===== config.mk =====
export PLATFORM = ihp-sg13g2
export DESIGN_NAME = cam_capture_rgb444
export DESIGN_NICKNAME = d
export VERILOG_FILES = /design/src/rtl/cam_pkg.sv /design/src/rtl/rgb565_to_rgb444.sv /design/src/rtl/cam_capture_rgb444.sv
export SDC_FILE = /design/constraint.sdc
export NUM_CORES = 1
export LEC_CHECK = 0
export CORE_ASPECT_RATIO = 1.75
export CORE_MARGIN = 20
export CORE_UTILIZATION = 62
export DETAILED_ROUTE_END_ITERATION = 10
export DONT_BUFFER_PORTS = 1
export PLACE_DENSITY = 0.79
export SLEW_MARGIN = 40
export SYNTH_ARGS = -nofsm -noshare
export SYNTH_HDL_FRONTEND = slang
export SYNTH_SLANG_ARGS = --single-unit

===== constraint.sdc =====
create_clock -name clk -period 2.4 [get_ports clk]
set_clock_uncertainty 0.05 [all_clocks]
set_input_delay 0.36 -clock clk [delete_from_list [all_inputs] [get_ports clk]]
set_output_delay 0.36 -clock clk [all_outputs]
set_load 0.01 [all_outputs]

===== src/rtl/cam_pkg.sv =====
// Shared definitions for the camera capture path: FSM encodings, default
// image geometry and the RGB444 field layout of a frame-buffer word.
package cam_pkg;

    typedef enum logic [2:0] {
        ST_IDLE       = 3'd0,
        ST_WAIT_FRAME = 3'd1,
        ST_WAIT_LINE  = 3'd2,
        ST_BYTE1      = 3'd3,
        ST_BYTE2      = 3'd4
    } cam_state_t;

    localparam int IMG_W_DEF = 160;
    localparam int IMG_H_DEF = 120;

    localparam int RGB444_W = 12;
    localparam int CH_W     = 4;
    localparam int R_LSB    = 8;
    localparam int G_LSB    = 4;
    localparam int B_LSB    = 0;

endpackage


===== src/rtl/rgb565_to_rgb444.sv =====
// Packs one RGB565 pixel, delivered as two camera bytes, into an RGB444 word.
module rgb565_to_rgb444
    import cam_pkg::*;
(
    input  logic [7:0]          byte1_i,
    input  logic [7:0]          byte2_i,
    output logic [RGB444_W-1:0] pix_o
);

    // Low bits of each RGB565 channel are simply truncated.
    logic unused_bits;
    assign unused_bits = ^{byte1_i[3], byte2_i[6:5], byte2_i[0]};

    always_comb begin
        pix_o                 = '0;
        pix_o[R_LSB +: CH_W]  = byte1_i[7:4];
        pix_o[G_LSB +: CH_W]  = {byte1_i[2:0], byte2_i[7]};
        pix_o[B_LSB +: CH_W]  = byte2_i[4:1];
    end

endmodule


===== src/rtl/cam_capture_rgb444.sv =====
// Camera pixel-clock capture: frames RGB565 bytes by VSYNC/HREF and writes
// RGB444 pixels into a frame buffer at row*IMG_W+col.
module cam_capture_rgb444
    import cam_pkg::*;
#(
    parameter int IMG_W = IMG_W_DEF,
    parameter int IMG_H = IMG_H_DEF,
    parameter int AW    = 15,
    parameter int DW    = 12
) (
    input  logic          clk,
    input  logic          rst,
    input  logic          CAM_VSYNC,
    input  logic          CAM_HREF,
    input  logic [7:0]    CAM_px_data,
    output logic [AW-1:0] DP_RAM_addr_in,
    output logic [DW-1:0] DP_RAM_data_in,
    output logic          DP_RAM_regW,
    output logic          frame_done,
    output logic [2:0]    state
);

    localparam int COL_W = $clog2(IMG_W + 1);
    localparam int ROW_W = $clog2(IMG_H + 1);

    logic             vsync_q, vsync_d;
    logic             vsync_prev_q, vsync_prev_d;
    logic             href_q, href_d;
    logic [7:0]       px_q, px_d;
    cam_state_t       state_q, state_d;
    logic [COL_W-1:0] col_q, col_d;
    logic [ROW_W-1:0] row_q, row_d;
    logic [7:0]       byte1_q, byte1_d;
    logic             we_q, we_d;
    logic [AW-1:0]    addr_q, addr_d;
    logic [DW-1:0]    data_q, data_d;
    logic             done_q, done_d;

    logic                vsync_rise;
    logic                vsync_fall;
    logic                pix_in_frame;
    logic [AW-1:0]       pix_addr;
    logic [RGB444_W-1:0] pix_rgb;

    rgb565_to_rgb444 u_conv (
        .byte1_i (byte1_q),
        .byte2_i (px_q),
        .pix_o   (pix_rgb)
    );

    assign vsync_rise   = vsync_q & ~vsync_prev_q;
    assign vsync_fall   = ~vsync_q & vsync_prev_q;
    assign pix_in_frame = (col_q < COL_W'(IMG_W)) && (row_q < ROW_W'(IMG_H));
    assign pix_addr     = AW'(row_q) * AW'(IMG_W) + AW'(col_q);

    // NOTE: every signal gets a default before any branch so that no path
    // leaves a combinational output unassigned, which would infer a latch.
    always_comb begin
        vsync_d      = CAM_VSYNC;
        vsync_prev_d = vsync_q;
        href_d       = CAM_HREF;
        px_d         = CAM_px_data;
        state_d      = state_q;
        col_d        = col_q;
        row_d        = row_q;
        byte1_d      = byte1_q;
        we_d         = 1'b0;
        addr_d       = addr_q;
        data_d       = data_q;
        done_d       = vsync_rise && (row_q == ROW_W'(IMG_H));

        if (state_q != ST_IDLE && vsync_q) begin
            // Vertical blanking outside IDLE restarts the frame from the top.
            state_d = ST_WAIT_FRAME;
            col_d   = '0;
            row_d   = '0;
        end else begin
            unique case (state_q)
                ST_IDLE: begin
                    if (vsync_q) state_d = ST_WAIT_FRAME;
                end
                ST_WAIT_FRAME: begin
                    if (vsync_fall) state_d = ST_WAIT_LINE;
                end
                ST_WAIT_LINE: begin
                    if (href_q) begin
                        byte1_d = px_q;
                        state_d = ST_BYTE1;
                    end
                end
                ST_BYTE1: begin
                    if (href_q) begin
                        state_d = ST_BYTE2;
                        if (pix_in_frame) begin
                            we_d   = 1'b1;
                            addr_d = pix_addr;
                            data_d = DW'(pix_rgb);
                            col_d  = col_q + 1'b1;
                        end
                    end else begin
                        // Line ended on a lone byte1; that half pixel is dropped.
                        state_d = ST_WAIT_LINE;
                        col_d   = '0;
                        if (row_q < ROW_W'(IMG_H)) row_d = row_q + 1'b1;
                    end
                end
                ST_BYTE2: begin
                    if (href_q) begin
                        byte1_d = px_q;
                        state_d = ST_BYTE1;
                    end else begin
                        state_d = ST_WAIT_LINE;
                        col_d   = '0;
                        if (row_q < ROW_W'(IMG_H)) row_d = row_q + 1'b1;
                    end
                end
                default: state_d = ST_IDLE;
            endcase
        end
    end

    // NOTE: sequential state uses non-blocking assignments so every flop
    // samples the pre-edge value of its neighbours.
    always_ff @(posedge clk or posedge rst) begin
        if (rst) begin
            vsync_q      <= 1'b0;
            vsync_prev_q <= 1'b0;
            href_q       <= 1'b0;
            px_q         <= '0;
            state_q      <= ST_IDLE;
            col_q        <= '0;
            row_q        <= '0;
            byte1_q      <= '0;
            we_q         <= 1'b0;
            addr_q       <= '0;
            data_q       <= '0;
            done_q       <= 1'b0;
        end else begin
            vsync_q      <= vsync_d;
            vsync_prev_q <= vsync_prev_d;
            href_q       <= href_d;
            px_q         <= px_d;
            state_q      <= state_d;
            col_q        <= col_d;
            row_q        <= row_d;
            byte1_q      <= byte1_d;
            we_q         <= we_d;
            addr_q       <= addr_d;
            data_q       <= data_d;
            done_q       <= done_d;
        end
    end

    assign DP_RAM_addr_in = addr_q;
    assign DP_RAM_data_in = data_q;
    assign DP_RAM_regW    = we_q;
    assign frame_done     = done_q;
    assign state          = state_q;

endmodule


---- Word-level counts from Yosys, hierarchy flattened ----
Index checks and enable logic that the tools add are counted.
Widths: inputs -> output; s select.
operators by class
  $add $sub $neg .......................... 3
  multiply operators ...................... 1
  $lt $le $gt $ge ......................... 2
  eq/ne operators ......................... 11
  muxes and demuxes ....................... 20
  bitwise operators ....................... 5
  reductions and logical operators ........ 15
operators with widths
  cell                  number
  $mux 8                4
  $mux 7                4
  $pmux 8 s2            1
  $add 15x8->15         1
  $mux 3                5
  $pmux 3 s5            1
  $ne 3x3->1 const B    4
  $reduce_and 3->1      4
  $mul 7x3->10 const B  1
  $add 8x1->8 const B   1
  $lt 8x8->1 const B    1
  $add 7x1->7 const B   1
  $eq 7x7->1 const B    1
  $lt 7x7->1 const B    1
  $eq 3x2->1 const B    2
  $reduce_bool 3->1     2
  $mux 1                5
  $ne 4x4->1 const B    1
  $reduce_and 4->1      1
  $reduce_bool 2->1     2
  $reduce_or 2->1       2
  $eq 3x1->1 const B    1
  $eq 3x3->1 const B    1
  $logic_and 1x1->1     3
  4 further kinds       7
storage, ports and cells
  bits in registers ....................... 66
  input bits .............................. 12
  output and inout port bits .............. 32
  logic and storage cells ................. 69

---- Logic depth before layout (Yosys ltp) ----
Gate-level depths: netlist of the first run.
  depth in word-level cells ............... 6
  gate-level depth with buffers ........... 11
  gate-level depth less buffers ........... 8

---- By module ----
From an unflattened synthesis of the first run, not the netlist that was laid out.
unflattened totals
  cell total of the unflattened synthesis .. 353
  area total of the unflattened synthesis .. 6199.5 sq um
by module, submodules not included
  module              instances  cells each  area each (sq um)  sequential area each (sq um)
  cam_capture_rgb444  1          341         6112.4             3233.3
  rgb565_to_rgb444    1          12          87.1               0.0

---- Worst setup path before layout of the first run ----
OpenSTA, ideal clock, no wires.
  kind .................................... register to register
  from .................................... register row_q[4]
  to ...................................... register addr_q[13] (netlist: DP_RAM_addr_in[13])
  library setup time ...................... 0.122 ns
  arrival ................................. 1.140 ns
  data required time ...................... 2.228 ns
  setup slack ............................. 1.088 ns
  stages on the path, launching flop included .. 9
  buffers on the path ..................... 1
  period minus slack after synthesis ...... 1.312 ns
  path through ............................ dfrbpq_1 > buf_16 > or3_1 > a21oi_2 > o21ai_1 > a221oi_1 > nand3_1 > xnor2_1 > mux2_1
between the ends
  cells in the longest elaborated chain, start to end .. 3
  elaborated cells on any way between the ends .. 5
  classes of those cells .................. add/sub: 1; mul: 1; order compare: 1; reduce/logical: 2
RTL lines
  what                                                   RTL line                   RTL
  start: declaration                                     cam_capture_rgb444.sv:32   logic [ROW_W-1:0] row_q, row_d;
  start signal: assignment                               cam_capture_rgb444.sv:145  row_q <= row_d;
  branches (longest 3 deep; another with $add 15x8->15)  --
  end signal: assignment                                 cam_capture_rgb444.sv:148  addr_q <= addr_d;
  end: declaration                                       cam_capture_rgb444.sv:35   logic [AW-1:0] addr_q, addr_d;
Parallel ways; which one is timed is not known.
A chain may end at the register's enable or synchronous reset.

---- Final worst setup path of the first run ----
  from .................................... register row_q[2]
  to ...................................... register addr_q[10] (netlist: DP_RAM_addr_in[10])
The elaborated chain is that of the path after synthesis.

==> results of run 1 <==
## placed cells by master, fill, tap and decap left out, drive strengths merged, types with 6 or more instances in the layout
cell and instances:
dfrbpq 65, buf 49, nor2 33, mux2 30
inv 30, xnor2 24, a21oi 19, nand2 18
o21ai 17, dlygate4sd3 10, nand3 9, nor3 9
and2 7, xor2 7, nand2b 6, nor2b 6
## registers in the layout (all words and copies together) (netlist names)
name	count
vsync_prev_q	1
DP_RAM_data_in	12
DP_RAM_regW	1
px_q	8
row_q	7
byte1_q	7
frame_done	1
DP_RAM_addr_in	15
col_q	8
state	3
vsync_prev_d	1
href_q	1
## cells by family after synthesis
logic type | after synthesis
AOI/OAI and AO/OA | 45
xor gates and xnor gates | 31
buffers and inverters | 33
DFF | 65
muxes | 30
and+or+nand+nor | 118
## worst reg2reg max path: stages, from the launching register on
cell	delay [ns]
dfrbpq_1	0.27
buf_1	0.21
mux2_1	0.16
nand3_1	0.17
nand4_1	0.10
nand4_1	0.22
and3_1	0.14
nor4_1	0.17
o21ai_1	0.07
## layout make-up
class	count	area, µm²	area share [%]
Clock buffer	17	391.9	5.873
Inverter	15	85.28	1.278
Timing Repair Buffer	42	397.4	5.954
Clock inverter	15	81.65	1.223
Multi-Input combinational cell	224	2533	37.96
Sequential cell	65	3184	47.72
## power groups by stage
stage	registers (mW)	logic (mW)	clock network [mW]
final	1.83	0.201	0.837
after global routing	1.86	0.223	0.907
after CTS	1.84	0.201	0.848
after detailed placement	1.86	0.191	0
after global placement	1.85	0.183	0
after floorplan	1.81	0.165	0
## layer usage
| metal | share of wire, % | routed length [µm] | up-vias | track usage, % |
|---|---|---|---|---|
| Metal1 | - | - | 1249 | - |
| Metal2 | 59 | 5774 | 1082 | 21.55 |
| Metal3 | 37 | 3600 | 75 | 9.816 |
| Metal4 | 4.5 | 441 | 0 | 0.04811 |
| Metal5 | 0 | 0 | - | 0 |
## worst max path at each step
stage	slack, ns	startpoint	cells after the start	end
after floorplan	0.64	rst	1	DP_RAM_addr_in[0]
after global placement	0.74	row_q[3]	8	DP_RAM_addr_in[10]
after detailed placement	0.71	row_q[3]	8	DP_RAM_addr_in[10]
after CTS	0.70	row_q[3]	8	DP_RAM_addr_in[10]
after global routing	0.58	row_q[3]	8	DP_RAM_addr_in[10]
final	0.71	row_q[2]	8	DP_RAM_addr_in[10]
## timing repair
action                     in CTS  in global routing
setup endpoints to repair       0                  0
hold buffers                   10                  0
hold endpoints to repair       10                  0
==> metrics.md, run 1 <==
| Metric | Value |
|---|---|
| CP required | `2.56 ns` |
| Slew headroom | `80.19%` |
| RR Startpoint | `row_q[2]` |
| RSZ-0062 raised after global routing | `no` |
| Final Worst Setup Slack | `0.7128 ns` |
| Worst-path clk slew | `0.03 ns` |
| Number of buffers created by CTS | `17` |
| First-pass GRT wire length | `15.63 mm` |
| CTS Buffer Depth | `2` |
| Share of layout cells above drive strength 1 | `7.672%` |
| H-tree levels | `4` |
| Hold EP | `frame_done` |
| Reg2reg path depth | `8` |
| Cell depth of the worst min-delay path | `1` |
| Placer Congestion | `0.4802` |
| Clock power share | `29.2%` |
| Switching power of the nets | `0.5180 mW` |
| CP max FO | `8` |
| CP top delay family | `simple AND/OR/NAND/NOR gates` |
| Largest family of logic cells by synthesized area | `simple AND/OR/NAND/NOR gates` |
| Largest net degree at the start of global routing | `17` |
| Ports | `44` |
| Fill cells | `388` |
| Crit path top cell by count | `nand4_1` |
| Register bit total from synthesis | `65` |
| Fin Setup TNS | `0 ns` |
| Top cell type's share of synthesized area | `52.22%` |
| Placed cell area | `0.006037 mm²` |
| Number of instances in the placed design | `336` |
| Synth area leader | `dfrbpq_1` |
| R2R Setup Slk | `0.71 ns` |
| Final hold violations | `0` |
| Crit end category | `flip-flop` |
| Post-Syn Nets | `334` |
| Root Buffer | `buf_4` |
| Max incr delay on CP | `0.27 ns` |
| Die Y | `171.2 µm` |
| 1st-pass router iterations | `4` |
| Initial antenna violation count | `0` |
| WP data arrival | `1.85 ns` |
| Routed WL | `9.816 mm` |
| Final Max Tran Viols | `0` |
| Final Non-Filler Cells | `378` |
| Setup WS pre-CTS | `0.7095 ns` |
| Layout Utilization | `71.91%` |
| Int Power | `2.352 mW` |
| Synth Area per Inst | `18.94 µm²` |
| Failing checks | `max-fanout violations` |
| Compound-Gate Fraction of Synth Area | `7.257%` |
| Tap cells | `0` |
| Port-buffer cells | `0` |
| Number of remaining DRC errors | `0` |
| Ys flop type | `dfrbpq_1` |
| DRT antenna net count | `0` |
| Max capacitance violation total | `0` |
| Min Clock Period, post-route | `1.687 ns` |
| IR drop worst, VDD | `5782 µV` |
| Commonest cells post-synth | `65 x dfrbpq_1, 33 x nor2_1, 30 x mux2_1` |
| Setup Crit Path Kind | `reg -> reg` |
| Layout area overhead | `9.432%` |
| Row Count | `33` |
| Critical Path Start Type | `flip-flop` |
| Detail Placement HPWL | `7.203 mm` |
| Drt via density | `6.365` |
| Switching Fraction | `18.05%` |
| Period utilization | `70.30%` |
| Design Area, Final | `0.006673 mm²` |
| Pin slew with the least headroom to its limit | `0.4967 ns` |
| N_diodes | `0` |
| WHS | `0.2430 ns` |
| Vias in the first global route | `2305` |
| Bufs and invs on worst path | `1` |
| Clock sinks | `65` |
| Hold path start | `vsync_prev_q` |
| GRT Overall Usage | `7.540%` |
| Yosys warns | `1` |
| DRT iter0 DRCs | `176` |
| Count leader, synth | `dfrbpq_1` |
| Die ar. | `0.01968 mm²` |
| CTS tree | `done` |
| Max Freq | `0.5927 GHz` |
| Top area cells in the synthesized netlist | `dfrbpq_1 52%, mux2_1 8.9%, xnor2_1 5.7%` |
| Width of the die | `115.0 µm` |
| Wire length per cell | `25.97 µm` |
| Netlist Area Pre-Place | `0.006098 mm²` |
| Core region area | `0.009281 mm²` |
| Initial Utilization | `65.71%` |
| Setup-failing EPs final | `0` |
| Worst hold-check path type | `reg -> reg` |
| Via count | `2406` |
| Mux contribution to synthesized area | `8.926%` |
| Leakage | `208.1 nW` |
| Critical Path, Cell by Cell | `buf_1, mux2_1, nand3_1, nand4_1, nand4_1, and3_1, nor4_1, o21ai_1` |
| Max-fanout violation count | `1` |
| CP max-delay cell | `dfrbpq_1` |
| Flop pwr share | `63.8%` |
| Pwr dens | `430.2 mW/mm²` |
| Status | `finished with violations` |
| Seq/Total Area, Yosys | `52.22%` |
| # Post-CTS Setup Buffers | `0` |
| Clk Latency, worst-skew pair | `0.33 ns` |
| Resized Gates After CTS | `0` |
| GR Overflow Total | `0` |
| Pwr Total | `2.871 mW` |
| Synth cell types | `38` |
| Reg-to-reg endpoint | `DP_RAM_addr_in[10]` |
| Final net count | `377` |
| Post-synthesis xor/xnor area fraction | `7.379%` |
| Simple-gate share of the synthesized area | `17.97%` |
| Cells after Synth | `322` |
| Combinational group share of total power | `7.0%` |
Note: power is estimated with default switching activity, not from simulation.
==> run 2: changes to the inputs <==
==> constraint.sdc (replaced) <==
create_clock -name clk -period 1.7 [get_ports clk]
set_clock_uncertainty 0.05 [all_clocks]
set_input_delay 0.255 -clock clk [delete_from_list [all_inputs] [get_ports clk]]
set_output_delay 0.255 -clock clk [all_outputs]
set_load 0.01 [all_outputs]
==> run 2 against run 1 <==
Against the previous run:
- critical path type unchanged
- final cell count increased by 2.4%
- power grew 42%
- setup slack lost 0.52 ns
- first-iteration DRC count is 19% lower
- core utilization increased by 0.90 points
- the run still ends with max-fanout violations unresolved
- die area stayed put
- largest cell class unchanged
- clock power grew 42%
==> metrics.md, run 2 (synthesis gave the netlist of run 1 again) <==
| Metric | Value |
|---|---|
| Status | `finished with violations` |
| Failing checks | `max-fanout violations` |
| First-pass GRT wire length | `16.85 mm` |
| Tap cells | `0` |
| Number of buffers created by CTS | `17` |
| Largest register FFs | `15` |
| DRT iter0 DRCs | `143` |
| Max-fanout violation count | `1` |
| Ports | `44` |
| Setup Crit Path Kind | `reg -> reg` |
| CTS Buffer Depth | `2` |
| Max incr delay on CP | `0.23 ns` |
| Leakage | `205.8 nW` |
| Min Clock Period, post-route | `1.506 ns` |
| Final hold violations | `0` |
| Via count | `2448` |
| WP data arrival | `1.67 ns` |
| Critical Path Start Type | `flip-flop` |
| Register area | `0.003184 mm²` |
| Detail Placement HPWL | `7.362 mm` |
| Die Y | `171.2 µm` |
| Reg2reg path depth | `8` |
| Largest net degree at the start of global routing | `17` |
| CP Launch Point | `row_q[2]` |
| CTS tree | `done` |
| Wire length per cell | `26.86 µm` |
| Port-buffer cells | `0` |
| Layout area overhead | `10.80%` |
| Routed WL | `10.40 mm` |
| Clock sinks | `65` |
| # Post-CTS Setup Buffers | `0` |
| Period utilization | `88.61%` |
| Final Max Tran Viols | `0` |
| R2R Setup Slk | `0.19 ns` |
| CP max FO | `8` |
| Setup-failing EPs final | `0` |
| Root Buffer | `buf_4` |
| N_diodes | `0` |
| Core region area | `0.009281 mm²` |
| Reg-to-reg endpoint | `DP_RAM_addr_in[13]` |
| Row Count | `33` |
| CP required | `1.87 ns` |
| CP max-delay cell | `dfrbpq_1` |
| GRT Overall Usage | `7.981%` |
| Initial Utilization | `65.71%` |
| Worst setup endpoint | `DP_RAM_addr_in[13]` |
| Fin Setup TNS | `0 ns` |
| Most common cell after layout, fill and taps aside | `dfrbpq_1` |
| Max capacitance violation total | `0` |
| IR drop worst, VDD | `4031 µV` |
| Most frequent cells in the layout | `65 x dfrbpq_1, 36 x buf_1, 33 x nor2_1` |
| DRT antenna net count | `0` |
| Pin slew with the least headroom to its limit | `0.3855 ns` |
| Worst hold-check path type | `in -> async` |
| GR Overflow Total | `0` |
| Area of the multi-input gates | `0.002533 mm²` |
| Critical Path, Cell by Cell | `buf_1, nand2_1, a21oi_1, nor4_2, xnor2_1, nand3_1, xnor2_1, mux2_1` |
| Pwr dens | `604.3 mW/mm²` |
| Fill cells | `392` |
| Die ar. | `0.01968 mm²` |
| Width of the die | `115.0 µm` |
| Design Area, Final | `0.006757 mm²` |
| Placer Congestion | `0.4822` |
| Slew headroom | `84.63%` |
| Number of remaining DRC errors | `0` |
| Worst-path clk slew | `0.03 ns` |
| RSZ-0062 raised after global routing | `no` |
| Crit path top cell by count | `xnor2_1` |
| Final net count | `386` |
| 1st-pass router iterations | `4` |
| Share of layout cells above drive strength 1 | `8.527%` |
| H-tree levels | `4` |
| RR Startpoint | `row_q[2]` |
| Placed cell area | `0.006120 mm²` |
| Max Freq | `0.6638 GHz` |
| Drt via density | `6.326` |
| Initial antenna violation count | `0` |
| Crit end category | `flip-flop` |
| Vias in the first global route | `2438` |
| Clk Latency, worst-skew pair | `0.33 ns` |
run 2: cell types whose count changed in the layout (fill, tap and decap cells not counted), sizes merged:
cell  before  now
buf       49   58
run 2: report_power, final:
group / switching [mW] / total [mW] / internal (mW)
Sequential: 0.167 / 2.59 / 2.43
Combinational: 0.142 / 0.304 / 0.162
Clock: 0.452 / 1.19 / 0.735
run 2: what timing repair did:
action	CTS	global route
resized for setup	0	0
hold buffers	10	0
endpoints found under the hold margin	10	0
run 2: worst min-delay path by stage:
stage | to | slack (ns) | cells after the start
5_1_grt | DP_RAM_data_in[0] | 0.16 | 1
2_1_floorplan | vsync_prev_q | 0.14 | 0
3_3_place_gp | frame_done | 0.23 | 1
3_5_place_dp | frame_done | 0.23 | 1
4_1_cts | DP_RAM_data_in[0] | 0.15 | 1
6_report | DP_RAM_data_in[0] | 0.16 | 1
run 2: routing by layer:
layer	global-route usage [%]	share of wire (%)	routed length, µm	vias to the layer above
Metal4	0.1684	5.0	516	2
Metal3	9.721	35	3656	94
Metal1	-	-	-	1269
Metal2	23.55	60	6213	1083
Metal5	0	0.096	10	-
run 2: cell type report:
class | instances | area share, %
timing repair buffer | 51 | 7.116
clock inverter | 15 | 1.208
inverter | 15 | 1.262
sequential | 65 | 47.13
multi-input combinational | 224 | 37.49
clock buffer | 17 | 5.800
run 2: worst max-delay path, delay by kind of cell, from the launching register on:
family | cells | cell delay (ns)
AO/OA/AOI/OAI | 1 | 0.13
XOR/XNOR | 2 | 0.26
multiplexers | 1 | 0.12
buffers and inverters | 1 | 0.20
flip-flops | 1 | 0.23
AND/OR/NAND/NOR | 3 | 0.41
run 2: through the flow:
stage	total power [mW]	hold WS (ns)	cells	setup slack (ns)	utilization [%]
6_report	4.083	0.1551	387	0.1936	72.81
5_1_grt	4.239	0.1593	387	0.07643	72.81
4_1_cts	4.088	0.1507	387	0.1942	72.81
3_5_place_dp	2.893	0.2275	345	0.1908	65.94
3_3_place_gp	2.875	0.2286	345	0.2255	65.94
2_1_floorplan	2.792	0.1422	322	0.04954	-
==> run 3: changes to the inputs <==
--- a/config.mk
+++ b/config.mk
@@ -10,6 +10,7 @@
 export CORE_UTILIZATION = 62
 export DETAILED_ROUTE_END_ITERATION = 10
 export DONT_BUFFER_PORTS = 1
+export GPL_TIMING_DRIVEN = 0
 export PLACE_DENSITY = 0.79
 export SLEW_MARGIN = 40
 export SYNTH_ARGS = -nofsm -noshare
==> run 3 against run 2 <==
Against the previous run:
- the run still ends with max-fanout violations unresolved
- largest power group unchanged
- register-to-register slack got worse by 0.11 ns
- final cell count grew 5.2%
- critical path type unchanged
- clock-buffer cell count did not move
- critical path depth is 2 higher
- highest routed layer is now Metal4
==> metrics.md, run 3 (synthesis gave the netlist of run 1 again) <==
| Metric | Value |
|---|---|
| Number of instances in the placed design | `349` |
| GR Overflow Total | `0` |
| Max Freq | `0.6201 GHz` |
| Routed WL | `10.39 mm` |
| Number of remaining DRC errors | `0` |
| Leakage | `192.7 nW` |
| Number of buffers created by CTS | `17` |
| Final hold violations | `0` |
| CP max-delay cell | `dfrbpq_1` |
| Layout area overhead | `16.69%` |
| IR drop worst, VDD | `3272 µV` |
| Drt via density | `6.206` |
| Core region area | `0.009281 mm²` |
| Slew headroom | `80.85%` |
| 1st-pass router iterations | `5` |
| Setup Crit Path Kind | `reg -> reg` |
| Max capacitance violation total | `0` |
| CTS Buffer Depth | `2` |
| Ports | `44` |
| Crit end category | `flip-flop` |
| Largest register FFs | `15` |
| Critical Path Start Type | `flip-flop` |
| Worst-path clk slew | `0.03 ns` |
| N_diodes | `0` |
| Tap cells | `0` |
| Placed cell area | `0.006294 mm²` |
| Final Max Tran Viols | `0` |
| Fin Setup TNS | `0 ns` |
| Pin slew with the least headroom to its limit | `0.4803 ns` |
| CP top delay family | `buffers and inverters` |
| Min Clock Period, post-route | `1.613 ns` |
| Final net count | `406` |
| Placer Congestion | `0.4795` |
| Largest net degree at the start of global routing | `17` |
| Vias in the first global route | `2519` |
| Final Non-Filler Cells | `407` |
| CTS tree | `done` |
| Pwr dens | `572.7 mW/mm²` |
| Clock sinks | `65` |
| DRT iter0 DRCs | `160` |
| First-pass GRT wire length | `16.96 mm` |
| Width of the die | `115.0 µm` |
| Share of layout cells above drive strength 1 | `14.50%` |
| H-tree levels | `4` |
| Root Buffer | `buf_4` |
| Port-buffer cells | `0` |
| Worst hold-check path type | `reg -> reg` |
| Design Area, Final | `0.007116 mm²` |
| Most frequent cells in the layout | `63 x dfrbpq_1, 34 x buf_1, 31 x nor2_1` |
| Max incr delay on CP | `0.19 ns` |
| CP required | `1.86 ns` |
| Max-fanout violation count | `1` |
| Bufs and invs on worst path | `4` |
| Via count | `2526` |
| Die Y | `171.2 µm` |
| Die ar. | `0.01968 mm²` |
| Critical Path, Cell by Cell | `buf_8, buf_1, buf_4, buf_2, nor4_2, o21ai_1, a221oi_1, nand3_1, xnor2_1, mux2_1` |
| CP max FO | `8` |
| Detail Placement HPWL | `7.854 mm` |
| Most common cell after layout, fill and taps aside | `dfrbpq_1` |
| Failing checks | `max-fanout violations` |
| Initial antenna violation count | `0` |
| WP data arrival | `1.78 ns` |
| DRT antenna net count | `0` |
| Wire length per cell | `25.53 µm` |
| Initial Utilization | `65.71%` |
| Fill cells | `362` |
| GRT Overall Usage | `7.976%` |
| Period utilization | `94.87%` |
| Row Count | `33` |
| Status | `finished with violations` |
| Clk Latency, worst-skew pair | `0.33 ns` |
| Setup-failing EPs final | `0` |
run 3: routing by layer:
metal / track usage, % / routed length (µm) / up-vias
Metal3: 10.31 / 3792 / 83
Metal2: 22.68 / 6006 / 1134
Metal5: 0 / 0 / -
Metal1: - / - / 1309
Metal4: 0.2646 / 593 / 0
run 3: per-stage QoR:
step                hold WS (ns)  total power, mW  util, %  setup slack [ns]
floorplan                 0.1422            2.792        -           0.04954
CTS                       0.1585            4.105    75.97           0.01269
global route              0.1631            4.237    76.68         -0.004065
finish                    0.1574            4.075    76.68           0.08723
detailed placement        0.1498            2.902    67.82           -0.4398
global placement          0.1455            2.877    65.71           -0.2897
run 3: path summary, 6_finish.rpt:
check | start | cells past startpoint | end | slack, ns
min in group asynchronous | rst | 3 | px_q[0] | 0.30
worst min register to register | vsync_prev_d | 0 | vsync_prev_q | 0.16
worst max register to register | row_q[3] | 10 | DP_RAM_addr_in[13] | 0.09
worst max-delay path | row_q[3] | 10 | DP_RAM_addr_in[13] | 0.09
max in group asynchronous | rst | 5 | DP_RAM_data_in[8] | 0.70
worst min-delay path | vsync_prev_d | 0 | vsync_prev_q | 0.16
run 3: timing repair:
action,CTS,global route
pin swaps,3,4
gates resized for setup,11,9
gates cloned,0,0
endpoints found under the hold margin,10,0
hold buffers,10,0
setup buffers,12,4
setup endpoints to repair,23,23
run 3: power breakdown:
part / internal (mW) / switching (mW) / total, mW
Sequential: 2.43 / 0.159 / 2.59
Clock: 0.734 / 0.439 / 1.17
Combinational: 0.181 / 0.136 / 0.317
run 3: final cells by class:
type	instances	area [µm²]	area share (%)
buffer	18	310.3	4.360
clock buffer	17	391.9	5.507
clock inverter	15	81.65	1.147
inverter	15	85.28	1.198
multi-input combinational	224	2540	35.70
sequential	65	3188	44.80
timing repair buffer	53	518.9	7.292
run 3: worst reg2reg max path, stage delays in order, from the launching register on:
cell and delay, ns:
dfrbpq_1 0.19, buf_8 0.08, buf_1 0.12, buf_4 0.11
buf_2 0.12, nor4_2 0.15, o21ai_1 0.10, a221oi_1 0.19
nand3_1 0.15, xnor2_1 0.12, mux2_1 0.11
